--- src/rtl/pitch_sched_pkg.sv ---
// Shared types and helpers for the pitch-driven speed scheduler: FSM states,
// command struct, speed thresholds and the bin-to-level arithmetic.
package pitch_sched_pkg;

  typedef enum logic [1:0] {S_IDLE, S_ACCUM, S_ISSUE, S_STOP} state_t;

  typedef struct packed {
    logic [3:0] level;
    logic [1:0] speed;
  } cmd_t;

  localparam logic [3:0] SPD_T1 = 4'd4;
  localparam logic [3:0] SPD_T2 = 4'd10;

  // Speed 0 is reserved for stop commands, so averages always map to 1..3.
  function automatic logic [1:0] speed_of(input logic [3:0] avg);
    if (avg <= SPD_T1)      return 2'd1;
    else if (avg <= SPD_T2) return 2'd2;
    else                    return 2'd3;
  endfunction

  // prod16 is bin*16; below saturation the quotient is guaranteed < 16.
  function automatic logic [3:0] bin_to_level(input logic [31:0] prod16,
                                              input logic        sat,
                                              input logic [31:0] pmax);
    return sat ? 4'd15 : 4'(prod16 / pmax);
  endfunction

endpackage

--- src/rtl/pitch_level_map.sv ---
// Combinational pitch-bin to 0..15 level mapper, saturating at PITCH_MAX.
module pitch_level_map
  import pitch_sched_pkg::*;
#(
  parameter int unsigned PW        = 10,
  parameter int unsigned PITCH_MAX = 300
) (
  input  logic [PW-1:0] i_pitch,
  output logic [3:0]    o_level
);

  logic [PW+3:0] w_prod;
  logic          w_sat;

  assign w_prod  = {i_pitch, 4'b0000};
  assign w_sat   = 32'(i_pitch) >= PITCH_MAX;
  assign o_level = bin_to_level(32'(w_prod), w_sat, 32'(PITCH_MAX));

endmodule

--- src/rtl/pitch_speed_sched.sv ---
// Averages NAVG pitch levels into level/speed commands with a valid/ready
// handshake and a silence timeout. PITCH_SCHED_DEDUP_EN drops repeated commands.
module pitch_speed_sched
  import pitch_sched_pkg::*;
#(
  parameter int unsigned PW        = 10,
  parameter int unsigned PITCH_MAX = 300,
  parameter int unsigned NAVG      = 4,
  parameter int unsigned TIMEOUT   = 1000000
) (
  input  logic          clk,
  input  logic          reset_n,
  input  logic          enable,
  input  logic          pitch_valid,
  input  logic [PW-1:0] pitch_data,
  output logic          cmd_valid,
  input  logic          cmd_ready,
  output logic [3:0]    cmd_level,
  output logic [1:0]    cmd_speed,
  output logic          silent
);

  localparam int unsigned SH = $clog2(NAVG);
  localparam int unsigned CW = $clog2(NAVG + 1);
  localparam int unsigned TW = $clog2(TIMEOUT + 1);

  state_t        r_state, w_next;
  logic [7:0]    r_sum;
  logic [CW-1:0] r_cnt;
  logic [TW-1:0] r_to;
  cmd_t          r_cmd;
  logic          r_silent;

  logic [3:0] w_lvl;
  logic [7:0] w_sum_nxt;
  logic [3:0] w_avg;
  cmd_t       w_new;
  logic       w_last_smp, w_timeout, w_dup, w_accept, w_stay;

  pitch_level_map #(.PW(PW), .PITCH_MAX(PITCH_MAX)) u_map (
    .i_pitch (pitch_data),
    .o_level (w_lvl)
  );

  assign w_sum_nxt  = r_sum + {4'd0, w_lvl};
  assign w_avg      = 4'(w_sum_nxt >> SH);
  assign w_new      = '{level: w_avg, speed: speed_of(w_avg)};
  assign w_last_smp = pitch_valid && (r_cnt == CW'(NAVG - 1));
  assign w_timeout  = !pitch_valid && (r_to == TW'(TIMEOUT - 1));
  assign w_accept   = cmd_valid && cmd_ready;
  assign w_stay     = (r_state == S_ACCUM) && (w_next == S_ACCUM);

`ifdef PITCH_SCHED_DEDUP_EN
  cmd_t r_last;
  assign w_dup = (w_new == r_last);

  always_ff @(posedge clk or negedge reset_n) begin
    if (!reset_n)      r_last <= '0;
    else if (w_accept) r_last <= r_cmd;
  end
`else
  assign w_dup = 1'b0;
`endif

  always_comb begin
    w_next = r_state;
    case (r_state)
      S_IDLE:  if (enable) w_next = S_ACCUM;
      S_ACCUM: begin
        if (!enable)                      w_next = S_IDLE;
        else if (w_last_smp)              w_next = w_dup ? S_ACCUM : S_ISSUE;
        else if (w_timeout && !r_silent)  w_next = S_STOP;
      end
      S_ISSUE, S_STOP: if (cmd_ready) w_next = enable ? S_ACCUM : S_IDLE;
      default: w_next = S_IDLE;
    endcase
  end

  always_ff @(posedge clk or negedge reset_n) begin
    if (!reset_n) begin
      r_state  <= S_IDLE;
      r_sum    <= '0;
      r_cnt    <= '0;
      r_to     <= '0;
      r_cmd    <= '0;
      r_silent <= 1'b0;
    end else begin
      r_state <= w_next;
      // Accumulators only live inside ACCUM; a dropped duplicate restarts them.
      if (!w_stay || w_last_smp) begin
        r_sum <= '0;
        r_cnt <= '0;
        r_to  <= '0;
      end else if (pitch_valid) begin
        r_sum <= w_sum_nxt;
        r_cnt <= r_cnt + 1'b1;
        r_to  <= '0;
      end else if (w_timeout) begin
        r_to  <= '0;
      end else begin
        r_to  <= r_to + 1'b1;
      end
      if (r_state == S_ACCUM && w_next == S_ISSUE) r_cmd <= w_new;
      else if (r_state == S_ACCUM && w_next == S_STOP) r_cmd <= '0;
      if (w_accept) r_silent <= (r_state == S_STOP);
    end
  end

  assign cmd_valid = (r_state == S_ISSUE) || (r_state == S_STOP);
  assign cmd_level = r_cmd.level;
  assign cmd_speed = r_cmd.speed;
  assign silent    = r_silent;

endmodule

--- config.mk ---
export PLATFORM = ihp-sg13g2
export DESIGN_NAME = pitch_speed_sched
export DESIGN_NICKNAME = d
export VERILOG_FILES = /design/src/rtl/pitch_sched_pkg.sv /design/src/rtl/pitch_level_map.sv /design/src/rtl/pitch_speed_sched.sv
export SDC_FILE = /design/constraint.sdc
export NUM_CORES = 1
export LEC_CHECK = 0
export ABC_CLOCK_PERIOD_IN_PS = 4300
export BUFFER_PORTS_ARGS = -buffer_cell sg13g2_buf_4
export CORE_AREA = 20 20 126 129
export DETAILED_ROUTE_END_ITERATION = 6
export DIE_AREA = 0 0 146 149
export MAX_ROUTING_LAYER = Metal4
export PLACE_DENSITY = 0.77
export SYNTH_ARGS = -nofsm -noshare
export SYNTH_HDL_FRONTEND = slang
export SYNTH_HIERARCHICAL = 1
export SYNTH_SLANG_ARGS = --single-unit
--- constraint.sdc ---
create_clock -name clk -period 4.3 [get_ports clk]
set_clock_uncertainty 0.05 [all_clocks]
set_input_delay 0.43 -clock clk [delete_from_list [all_inputs] [get_ports clk]]
set_output_delay 0.43 -clock clk [all_outputs]
set_load 0.05 [all_outputs]
-- Yosys cells after proc, flatten, opt, wreduce, memory -nomap -nowiden
Index checks and enable logic that the tools add are counted.
- bits of input ports: 15
- register bits: 40
- word-level logic and storage cells: 57
- add/sub/neg operators: 3
- magnitude comparators: 3
- eq/ne operators: 8
- reductions and logical operators: 16
- div/mod/pow operators: 1
- muxes and demuxes: 19
- operator list (kind ; number):
    $mux W20 ; 3
    $div A14 B9 Y32 const B ; 1
    $add A20 B1 Y20 const B ; 1
    $eq A20 B20 Y1 const B ; 1
    $mux W8 ; 2
    $mux W2 ; 6
    $mux W6 ; 2
    $ge A10 B9 Y1 const B ; 1
    $add A8 B4 Y8 ; 1
    $eq A2 B2 Y1 const B ; 4
    $logic_and A1 B1 Y1 ; 7
    $mux W3 ; 2
    $pmux W2 S3 ; 1
    $eq A2 B1 Y1 const B ; 2
    $le A4 B3 Y1 const B ; 1
    $le A4 B4 Y1 const B ; 1
    $mux W4 ; 1
    $reduce_bool A2 Y1 ; 2
    $add A3 B1 Y3 const B ; 1
    $eq A3 B2 Y1 const B ; 1
    $logic_not A1 Y1 ; 3
    $logic_not A2 Y1 ; 1
    $logic_or A1 B1 Y1 ; 2
    $mux W1 ; 2
    $reduce_or A2 Y1 ; 1

-- Logic depth before layout (Yosys ltp)
Gate-level depths: netlist (run 1).
- word-level depth: 12
- gate-level depth with buffers: 24
- mapped depth without buffers: 19

-- Modules after synthesis
The synthesis (run 1) kept the hierarchy.
- modules (own cells, without submodules) (module ; sequential area each (um^2) ; cells each ; area each (um^2) ; times used):
    pitch_speed_sched ; 1861.6 ; 228 ; 3712.1 ; 1
    pitch_level_map ; 0.0 ; 284 ; 2784.9 ; 1

-- Worst setup path after synthesis (run 1)
Ideal clock, no wire load.
- path type: input -> register
- start point: input pitch_data[7]
- end point: register r_cmd, in the netlist cmd_level[3]
- path buffers: 4
- stages: 23
- path slack: 0.642 ns
- setup time: 0.119 ns
- arrival time: 3.489 ns
- cells stage by stage: buf_4 > or2_1 > mux2_1 > a21o_1 > buf_2 > a221oi_1 > buf_2 > o21ai_1 > a221oi_1 > buf_2 > o21ai_1 > mux2_1 > a21o_1 > o21ai_1 > mux2_1 > o21ai_1 > o21ai_1 > nand3_1 > nor2b_1 > o21ai_1 > o21ai_1 > mux2_1 > a21o_1
- word-level cells in the longest chain between the ends: 4
- elaborated cells on any way between the ends: 5
- ends and longest elaborated chain (element ; line ; text):
    start, declared ; pitch_speed_sched.sv:15 ; input logic [PW-1:0] pitch_data,
    $div A14 B9 Y32 or $ge A10 B9 Y1 (tied branches) ; pitch_sched_pkg.sv:26, pitch_level_map.sv:16 ;
    $mux W4 * ; pitch_sched_pkg.sv:26 ; return sat ? 4'd15 : 4'(prod16 / pmax);
    named net w_lvl[0] ; pitch_speed_sched.sv:34 ; logic [3:0] w_lvl;
    $add A8 B4 Y8 * ; pitch_speed_sched.sv:45 ; assign w_sum_nxt = r_sum + {4'd0, w_lvl};
    $mux W6 * ; pitch_speed_sched.sv:103 ; if (r_state == S_ACCUM && w_next == S_ISSUE) r_cmd <= w_new;
    end signal, assigned ; pitch_speed_sched.sv:103 ;
    end, declared ; pitch_speed_sched.sv:31 ; cmd_t r_cmd;
The timed path passes the listed nets; every way through them passes the cells marked *.
A chain may end at the register's enable or synchronous reset.

-- Final worst setup path (run 1)
- start point: input pitch_data[3]
- end point: register r_cmd, in the netlist cmd_level[3]
The elaborated chain is that of the path after synthesis.

==> results.yml, run 1 <==
global_route:
  gr-total-overflow: 0
  grt_pass1_vias: 3523
  antenna_found_initial: 0
  grt_util_all_layers_pct: 10.9
  grt_pass1_wl_um: 20500
  grt_max_degree: 9
route:
  drc_errors: 0
  wl_metal3_um: 4860
  wl_um: 12100
  viasPerCell: 6.81
  wl_metal4_um: 659
  vias: 3789
  drtIter0Drc: 217
  firstDrtPassIters: 4
  routedWlPerCell_um: 21.7
  ant_nets: 0
  drt-metal2-wl_um: 6570
sta:
  fanout_violations: 0
  timing.final.crit_period_ps: 3920
  fin_tns_setup_ps: 0
  fmax_mhz: 255
  rsz0062_at_grt: "no"
  slew_headroom_pct: 83.5
  finalHoldViolations: 0
  worstMarginPinSlew_ps: 413
  drv_slew: 0
  layout_setup_ws_ps: 385
  finalCritPeriodShare_pct: 91.1
  setup_viol: 0
setup_path:
  rr_worst_depth: 6
  cp.required_ps: 4360
  max_stage_delay_ps: 330
  cp.arrival_ps: 3970
  end_kind: "flip-flop"
  timing.critical_path.from: "pitch_data[3]"
  critical_path.startpoint_type: "primary input"
  timing.rr.end: "cmd_speed[1]$_DFFE_PN0P_"
  path_buf_inv: 3
  crit_top_cell: "o21ai_1"
  cp_slowest_cell: "xor2_1"
  timing.rr.start: "r_to[0]$_DFF_PN0_"
  critPathKind: "in2reg"
  critical_path.top_delay_family: "compound AO/OA/AOI/OAI gates"
  rrSetupSlack_ps: 2780
  worstPathCellList: "buf_4, buf_1, nand2_1, a221oi_1, nor3_1, buf_1, o21ai_1, xor2_1, nor2_1, mux2_1, a21o_1, o21ai_1, mux2_1, o21ai_1, o21ai_1, nand3_1, nor2b_1, o21ai_1, o21ai_1, mux2_1, a21o_1"
  cp_max_fo: 8
synthesis:
  synth_area_leaders: "dfrbpq_1, o21ai_1, nor2_1, nand2_1, xor2_1"
  syn_nets: 527
  yosys.area.top_type_share_pct: 28.7
  synth_top_area_cell: "dfrbpq_1"
  synthFlopType: "dfrbpq_1"
  ys_types: 34
  ys_seq_elements: 38
  seq_area_frac_synth_pct: 28.7
  synthesis.area_sq_mm: 0.00650
  synth.avg_cell_area_sq_um: 12.7
  syn_inst: 512
  yosysWarnings: 4
placement:
  place.gp.congestion: 0.597
  post-place-ws_ps: 155
  dp.cells: 543
  portBuffers: 22
  dpl.hpwl_um: 9470
final_layout:
  fin_cells: 556
  layout_common_cells: "nor2_1, nand2_1, o21ai_1, dfrbpq_1, buf_1"
  final_core_util_pct: 62.9
  fin_nets: 571
  regArea_sq_mm: 0.00186
  drive_gt1_share_pct: 7.19
  area_growth_pct: 8.15
  multi_input_area_sq_mm: 0.00431
  diodes: 0
  final_common_cell: "nor2_1"
  fill_cells: 626
floorplanning:
  chipWidth_um: 146
  rows: 28
  initial_core_util_pct: 58.1
  die_area_sq_mm: 0.0218
  core-area_sq_mm: 0.0112
  io_pins: 23
  tapCellCount: 0
  die_y_um: 149
worst_hold_path:
  min_from: "cmd_level[1]$_DFFE_PN0P_"
  hp-class: "reg2reg"
  holdPathEnd: "cmd_level[1]$_DFFE_PN0P_"
  hold_path_depth: 2
clocking:
  numCtsBuffers: 9
  cts_resized: 0
  cts_tree: "built"
  clkSinkCount: 38
  clk_pin_slew_worst_paths_ps: 40
  cts_buffer_depth: 2
  cts_root_buffer: "buf_4"
  clk_latency_ps: 220
  h-tree-depth: 3
power_and_ir_drop:
  ir_worst_vdd_mv: 2.35
  power.leakage_nw: 284
  power_density_mw_per_mm2: 130
run_status:
  status: "complete, no violations"
run:
  cap_violations: 0
## cell families (layout without fill, tap and decap cells)
| family | count (synthesis) | count (layout) | share of synthesized area, % |
|---|---|---|---|
| buffers and inverters | 45 | 89 | 4.97 |
| AND/OR/NAND/NOR | 258 | 258 | 35.4 |
| AO/OA/AOI/OAI | 122 | 122 | 19.4 |
| multiplexers | 12 | 12 | 3.35 |
| flip-flops | 38 | 38 | 28.7 |
| XOR/XNOR | 37 | 37 | 8.27 |
## area by class of cell
cell class	count	share of cell area, %
repair buffers	60	8.70
flip-flops and latches	38	26.5
clock inverters	2	0.155
multi-input cells	429	61.4
clock buffers	9	1.86
inverters	18	1.42
## cells in the mapped netlist (2+ instances only)
master / n
or4_1: 3
o21ai_1: 53
buf_1: 15
mux2_1: 12
nor2_1: 61
or2_1: 10
dfrbpq_1: 38
a221oi_1: 15
nand4_1: 12
a21o_1: 15
xor2_1: 19
xnor2_1: 18
and4_1: 2
nor4_1: 12
nor2b_1: 12
nand2_1: 54
or2_2: 2
and2_1: 14
nand3_1: 26
nor3_2: 2
and3_1: 6
nand2b_1: 15
buf_2: 11
a21oi_1: 30
nand3b_1: 5
a22oi_1: 9
or3_1: 5
inv_1: 17
nor3_1: 14
## worst max-delay path by stage
stage | depth (start not counted) | end | slack, ps
global placement | 21 | cmd_level[3]$_DFFE_PN0P_ | 390
floorplan | 23 | cmd_level[3]$_DFFE_PN0P_ | 640
CTS | 21 | cmd_level[3]$_DFFE_PN0P_ | 380
finish | 21 | cmd_level[3]$_DFFE_PN0P_ | 380
detailed placement | 21 | cmd_level[3]$_DFFE_PN0P_ | 160
global route | 21 | cmd_level[3]$_DFFE_PN0P_ | 6
## layer usage
layer	share of wire [%]	vias to the layer above	global-route usage, %
Metal1	-	1918	-
Metal5	0	-	-
Metal4	5.5	0	0.0436
Metal3	40	141	10.2
Metal2	54	1730	22.5
## power breakdown
| group | internal, mW | switching, mW | total, mW |
|---|---|---|---|
| Sequential | 0.483 | 0.00386 | 0.486 |
| Combinational | 0.110 | 0.165 | 0.275 |
| Clock | 0.0780 | 0.0768 | 0.155 |
| Total | 0.670 | 0.246 | 0.916 |
## state kept, by name (all words and copies together) (netlist names)
name	flops
r_to	20
silent	1
cmd_speed	2
cmd_level	4
r_cnt	3
r_sum	6
r_state	2
## metrics by stage
step           hold slack (ps)  instance area [sq um]  total power [mW]
2_1_floorplan              200                   6500             0.694
3_3_place_gp               207                   6850             0.749
3_5_place_dp               216                   6850             0.757
4_1_cts                    240                   7000             0.910
5_1_grt                    258                   7030             0.958
6_report                   240                   7030             0.916
## worst reg2reg max path: cells and delay by family, from the launching register on
family | cells | stage delay [ps]
DFF | 1 | 240
AOI/OAI and AO/OA | 3 | 450
and+or+nand+nor | 3 | 680
## what timing repair did
item,4_1_cts,5_1_grt
hold buffers,0,0
endpoints found under the setup margin,0,4
setup buffers,0,2
Power figures use the tool's default switching activity.
==> run 2, diff against run 1 <==
--- a/config.mk
+++ b/config.mk
@@ -7,11 +7,12 @@
 export LEC_CHECK = 0
 export ABC_CLOCK_PERIOD_IN_PS = 4300
 export BUFFER_PORTS_ARGS = -buffer_cell sg13g2_buf_4
-export CORE_AREA = 20 20 126 129
+export CORE_AREA = 20 20 183 186
+export CTS_BUF_LIST = sg13g2_buf_8
 export DETAILED_ROUTE_END_ITERATION = 6
-export DIE_AREA = 0 0 146 149
+export DIE_AREA = 0 0 203 206
 export MAX_ROUTING_LAYER = Metal4
-export PLACE_DENSITY = 0.77
+export PLACE_DENSITY = 0.37
 export SYNTH_ARGS = -nofsm -noshare
 export SYNTH_HDL_FRONTEND = slang
 export SYNTH_HIERARCHICAL = 1
==> results.yml, run 2 (synthesis results as in run 1) <==
floorplanning:
  chipWidth_um: 203
  die_area_sq_mm: 0.0418
  rows: 43
  initial_core_util_pct: 24.6
  core-area_sq_mm: 0.0264
  io_pins: 23
  tapCellCount: 0
  die_y_um: 206
setup_path:
  cp.required_ps: 4300
  path_buf_inv: 1
  critPathKind: "in2reg"
  cp.arrival_ps: 3870
  crit_top_cell: "o21ai_1"
  cp.depth: 20
  cp_max_fo: 8
  max_stage_delay_ps: 340
  end_kind: "flip-flop"
  critical_path.startpoint_type: "primary input"
  worstPathCellList: "buf_4, nor2_1, nor4_1, nor3_2, a221oi_1, o21ai_1, xor2_1, nor3_1, mux2_1, a21o_1, o21ai_1, mux2_1, o21ai_1, o21ai_1, nand3_1, nor2b_1, o21ai_1, o21ai_1, mux2_1, a21o_1"
  cp_slowest_cell: "o21ai_1"
  critical_path.top_delay_family: "compound AO/OA/AOI/OAI gates"
  rr_worst_depth: 6
placement:
  post-place-ws_ps: 286
  place.gp.congestion: 0.573
  dpl.hpwl_um: 11000
  portBuffers: 22
route:
  vias: 3658
  drt-metal2-wl_um: 7450
  wl_metal3_um: 5980
  firstDrtPassIters: 5
  wl_um: 13700
  viasPerCell: 6.56
  wl_metal4_um: 244
  ant_nets: 0
  drtIter0Drc: 158
  routedWlPerCell_um: 24.5
  drc_errors: 0
power_and_ir_drop:
  power.leakage_nw: 1220
  power_density_mw_per_mm2: 143
  ir_worst_vdd_mv: 1.50
final_layout:
  drive_gt1_share_pct: 7.35
  area_growth_pct: 9.44
  fill_cells: 1868
  final_common_cell: "nor2_1"
  regMostFlops: "r_to"
  layout_common_cells: "nor2_1, nand2_1, o21ai_1, dfrbpq_1, buf_1"
  diodes: 0
  fin_nets: 573
  largest_reg_flops: 20
worst_hold_path:
  hp-class: "reg2reg"
  hold_path_depth: 2
sta:
  worstMarginPinSlew_ps: 434
  rsz0062_at_grt: "no"
  finalHoldViolations: 0
  drv_slew: 0
  fanout_violations: 0
  layout_setup_ws_ps: 433
  fmax_mhz: 259
  slew_headroom_pct: 82.7
  finalCritPeriodShare_pct: 89.9
  setup_viol: 0
  timing.final.crit_period_ps: 3870
  fin_tns_setup_ps: 0
clocking:
  clkSinkCount: 38
  h-tree-depth: 3
  cts_setup_buffers: 0
  clk_latency_ps: 170
  numCtsBuffers: 9
  clk_pin_slew_worst_paths_ps: 30
  cts_hold_buf: 0
  cts_tree: "built"
  cts_root_buffer: "buf_8"
  cts_resized: 0
  cts_buffer_depth: 2
run:
  cap_violations: 0
run_status:
  status: "complete, no violations"
global_route:
  grt_pass1_wl_um: 22600
  grt_util_all_layers_pct: 6.18
  gr-total-overflow: 0
  grt_max_degree: 9
  grt_pass1_vias: 3730
  antenna_found_initial: 0
[run 2: worst paths after layout]
path,startpoint,end,slack (ps)
worst min-delay path,r_cnt[2]$_DFFE_PN0P_,r_cnt[2]$_DFFE_PN0P_,220
worst max-delay path,pitch_data[8],cmd_level[3]$_DFFE_PN0P_,430
min in group asynchronous,reset_n,r_cnt[2]$_DFFE_PN0P_,410
worst max register to register,r_to[1]$_DFF_PN0_,r_to[3]$_DFF_PN0_,2730
max in group asynchronous,reset_n,r_to[3]$_DFF_PN0_,3270
worst min register to register,r_cnt[2]$_DFFE_PN0P_,r_cnt[2]$_DFFE_PN0P_,220
[run 2: layout make-up]
class	instances	area, sq um	area share, %
clock inverters	2	10.9	0.153
flip-flops and latches	38	1860	26.2
multi-input cells	429	4310	60.7
inverters	18	99.8	1.40
repair buffers	62	613	8.62
clock buffers	9	212	2.99
[run 2: worst min-delay path, stage by stage, from the launching register on]
cell	delay, ps
dfrbpq_1	180
nand2_1	40
nor2_1	30
[run 2: metrics by stage]
| step | total power [mW] | utilization [%] | instance area [sq um] | cells | hold slack (ps) |
|---|---|---|---|---|---|
| 2_1_floorplan | 0.694 | - | 6500 | 512 | 200 |
| 3_3_place_gp | 0.772 | 26.0 | 6890 | 547 | 209 |
| 3_5_place_dp | 0.767 | 26.0 | 6890 | 547 | 215 |
| 4_1_cts | 1.02 | 26.9 | 7110 | 558 | 223 |
| 5_1_grt | 1.07 | 26.9 | 7110 | 558 | 241 |
| 6_report | 1.02 | 26.9 | 7110 | 558 | 220 |
[run 2: metal layers]
| layer | track usage (%) | vias to the layer above | share of wire (%) |
|---|---|---|---|
| Metal1 | - | 1920 | - |
| Metal2 | 11.5 | 1687 | 54 |
| Metal3 | 6.79 | 51 | 44 |
| Metal4 | 0.0855 | 0 | 1.8 |
| Metal5 | - | - | 0 |
[run 2: where the power goes]
group / total, mW / switching, mW / internal (mW)
logic: 0.277 / 0.168 / 0.108
clock network: 0.251 / 0.0949 / 0.155
registers: 0.488 / 0.00375 / 0.484
total: 1.02 / 0.267 / 0.747
==> run 3, diff against run 2 <==
--- a/config.mk
+++ b/config.mk
@@ -7,12 +7,13 @@
 export LEC_CHECK = 0
 export ABC_CLOCK_PERIOD_IN_PS = 4300
 export BUFFER_PORTS_ARGS = -buffer_cell sg13g2_buf_4
-export CORE_AREA = 20 20 183 186
+export CORE_AREA = 18 18 181 184
 export CTS_BUF_LIST = sg13g2_buf_8
 export DETAILED_ROUTE_END_ITERATION = 6
-export DIE_AREA = 0 0 203 206
+export DIE_AREA = 0 0 199 202
 export MAX_ROUTING_LAYER = Metal4
 export PLACE_DENSITY = 0.37
+export SKIP_LAST_GASP = 1
 export SYNTH_ARGS = -nofsm -noshare
 export SYNTH_HDL_FRONTEND = slang
 export SYNTH_HIERARCHICAL = 1
==> results.yml, run 3 (synthesis results as in run 1) <==
run_status:
  status: "complete, no violations"
global_route:
  grt_max_degree: 9
  gr-total-overflow: 0
  grt_util_all_layers_pct: 6.21
  grt_pass1_wl_um: 22200
  antenna_found_initial: 0
  grt_pass1_vias: 3667
setup_path:
  end_kind: "flip-flop"
  timing.critical_path.from: "pitch_data[8]"
  cp-endpoint: "cmd_level[3]$_DFFE_PN0P_"
  cp_max_fo: 8
  timing.rr.end: "r_to[2]$_DFF_PN0_"
  critPathKind: "in2reg"
  crit_top_cell: "o21ai_1"
  path_buf_inv: 1
  cp.required_ps: 4310
  cp.depth: 20
  timing.rr.start: "r_to[1]$_DFF_PN0_"
  critical_path.top_delay_family: "compound AO/OA/AOI/OAI gates"
  max_stage_delay_ps: 340
  worstPathCellList: "buf_4, nor2_1, nor4_1, nor3_2, a221oi_1, o21ai_1, xor2_1, nor2_1, mux2_1, a21o_1, o21ai_1, mux2_1, o21ai_1, o21ai_1, nand3_1, nor2b_1, o21ai_1, o21ai_1, mux2_1, a21o_1"
  rrSetupSlack_ps: 2670
  cp.arrival_ps: 3870
  critical_path.startpoint_type: "primary input"
  cp_slowest_cell: "o21ai_1"
  rr_worst_depth: 7
placement:
  dpl.hpwl_um: 10900
  dp.cells: 551
  place_area_sq_mm: 0.00692
  post-place-ws_ps: 272
  place.gp.congestion: 0.558
  portBuffers: 22
route:
  viasPerCell: 6.56
  vias: 3685
  drtIter0Drc: 163
  ant_nets: 0
  firstDrtPassIters: 4
  drc_errors: 0
  wl_um: 13500
  routedWlPerCell_um: 24.1
sta:
  fin_tns_setup_ps: 0
  slew_headroom_pct: 84.0
  timing.final.crit_period_ps: 3870
  finalHoldViolations: 0
  drv_slew: 0
  finalCritPeriodShare_pct: 89.9
  setup_viol: 0
  rsz0062_at_grt: "no"
  worstMarginPinSlew_ps: 400
  layout_setup_ws_ps: 434
  fanout_violations: 0
  fmax_mhz: 259
clocking:
  clkSinkCount: 38
  cts_buffer_depth: 2
  cts_hold_buf: 0
  cts_setup_buffers: 0
  numCtsBuffers: 9
  cts_root_buffer: "buf_8"
  h-tree-depth: 3
  cts_tree: "built"
  cts_resized: 0
  clk_pin_slew_worst_paths_ps: 30
  clk_latency_ps: 170
floorplanning:
  die_area_sq_mm: 0.0402
  tapCellCount: 0
  io_pins: 23
  rows: 43
  chipWidth_um: 199
  die_y_um: 202
  core-area_sq_mm: 0.0264
  initial_core_util_pct: 24.6
run:
  cap_violations: 0
final_layout:
  diodes: 0
  fin_nets: 577
  regMostFlops: "r_to"
  final_common_cell: "nor2_1"
  largest_reg_flops: 20
  layout_common_cells: "nor2_1, nand2_1, o21ai_1, buf_1, dfrbpq_1"
  area_growth_pct: 9.89
  drive_gt1_share_pct: 7.30
  regArea_sq_mm: 0.00186
  multi_input_area_sq_mm: 0.00431
  fin_cells: 562
  design_area_sq_mm: 0.00714
  fill_cells: 1877
power_and_ir_drop:
  design_power_total_mw: 1.01
  power.leakage_nw: 1220
  ir_worst_vdd_mv: 2.00
  power_density_mw_per_mm2: 142
worst_hold_path:
  hp-class: "reg2reg"
-- run 3: worst register-to-register path, delay by kind of cell, from the launching register on --
kind,cells,stage delay [ps]
AND/OR/NAND/NOR,5,940
flip-flops,1,210
buffers and inverters,2,300
-- run 3: layer usage --
layer / share of wire [%] / up-vias / GRT usage [%] / routed length, um
Metal5: 0 / - / - / 0
Metal3: 44 / 46 / 7.23 / 5930
Metal4: 1.2 / 0 / 0 / 156
Metal1: - / 1935 / - / -
Metal2: 55 / 1704 / 11.2 / 7430
-- run 3: how the worst min path moves through the flow --
stage	depth (start not counted)	start	end	slack, ps
3_3_place_gp	2	r_cnt[2]$_DFFE_PN0P_	r_cnt[2]$_DFFE_PN0P_	210
2_1_floorplan	2	r_cnt[2]$_DFFE_PN0P_	r_cnt[2]$_DFFE_PN0P_	200
3_5_place_dp	2	r_cnt[2]$_DFFE_PN0P_	r_cnt[2]$_DFFE_PN0P_	210
6_report	2	r_cnt[2]$_DFFE_PN0P_	r_cnt[2]$_DFFE_PN0P_	220
4_1_cts	2	r_cnt[2]$_DFFE_PN0P_	r_cnt[2]$_DFFE_PN0P_	220
5_1_grt	2	r_cnt[2]$_DFFE_PN0P_	r_cnt[2]$_DFFE_PN0P_	220
-- run 3: area by class of cell --
cell class / count / share of cell area [%]
multi-input cells: 429 / 60.4
clock buffers: 9 / 2.97
clock inverters: 2 / 0.152
inverters: 18 / 1.40
flip-flops and latches: 38 / 26.1
repair buffers: 66 / 9.00
-- run 3: through the flow --
| stage | utilization, % | hold slack, ps |
|---|---|---|
| 2_1_floorplan | - | 200 |
| 3_3_place_gp | 26.2 | 208 |
| 3_5_place_dp | 26.2 | 213 |
| 4_1_cts | 27.0 | 221 |
| 5_1_grt | 27.0 | 225 |
| 6_report | 27.0 | 221 |
-- run 3: power breakdown --
group          internal [mW]  total, mW  switching [mW]
sequential             0.484      0.488         0.00386
clock                  0.155      0.250          0.0943
combinational          0.109      0.276           0.167
total                  0.748       1.01           0.265
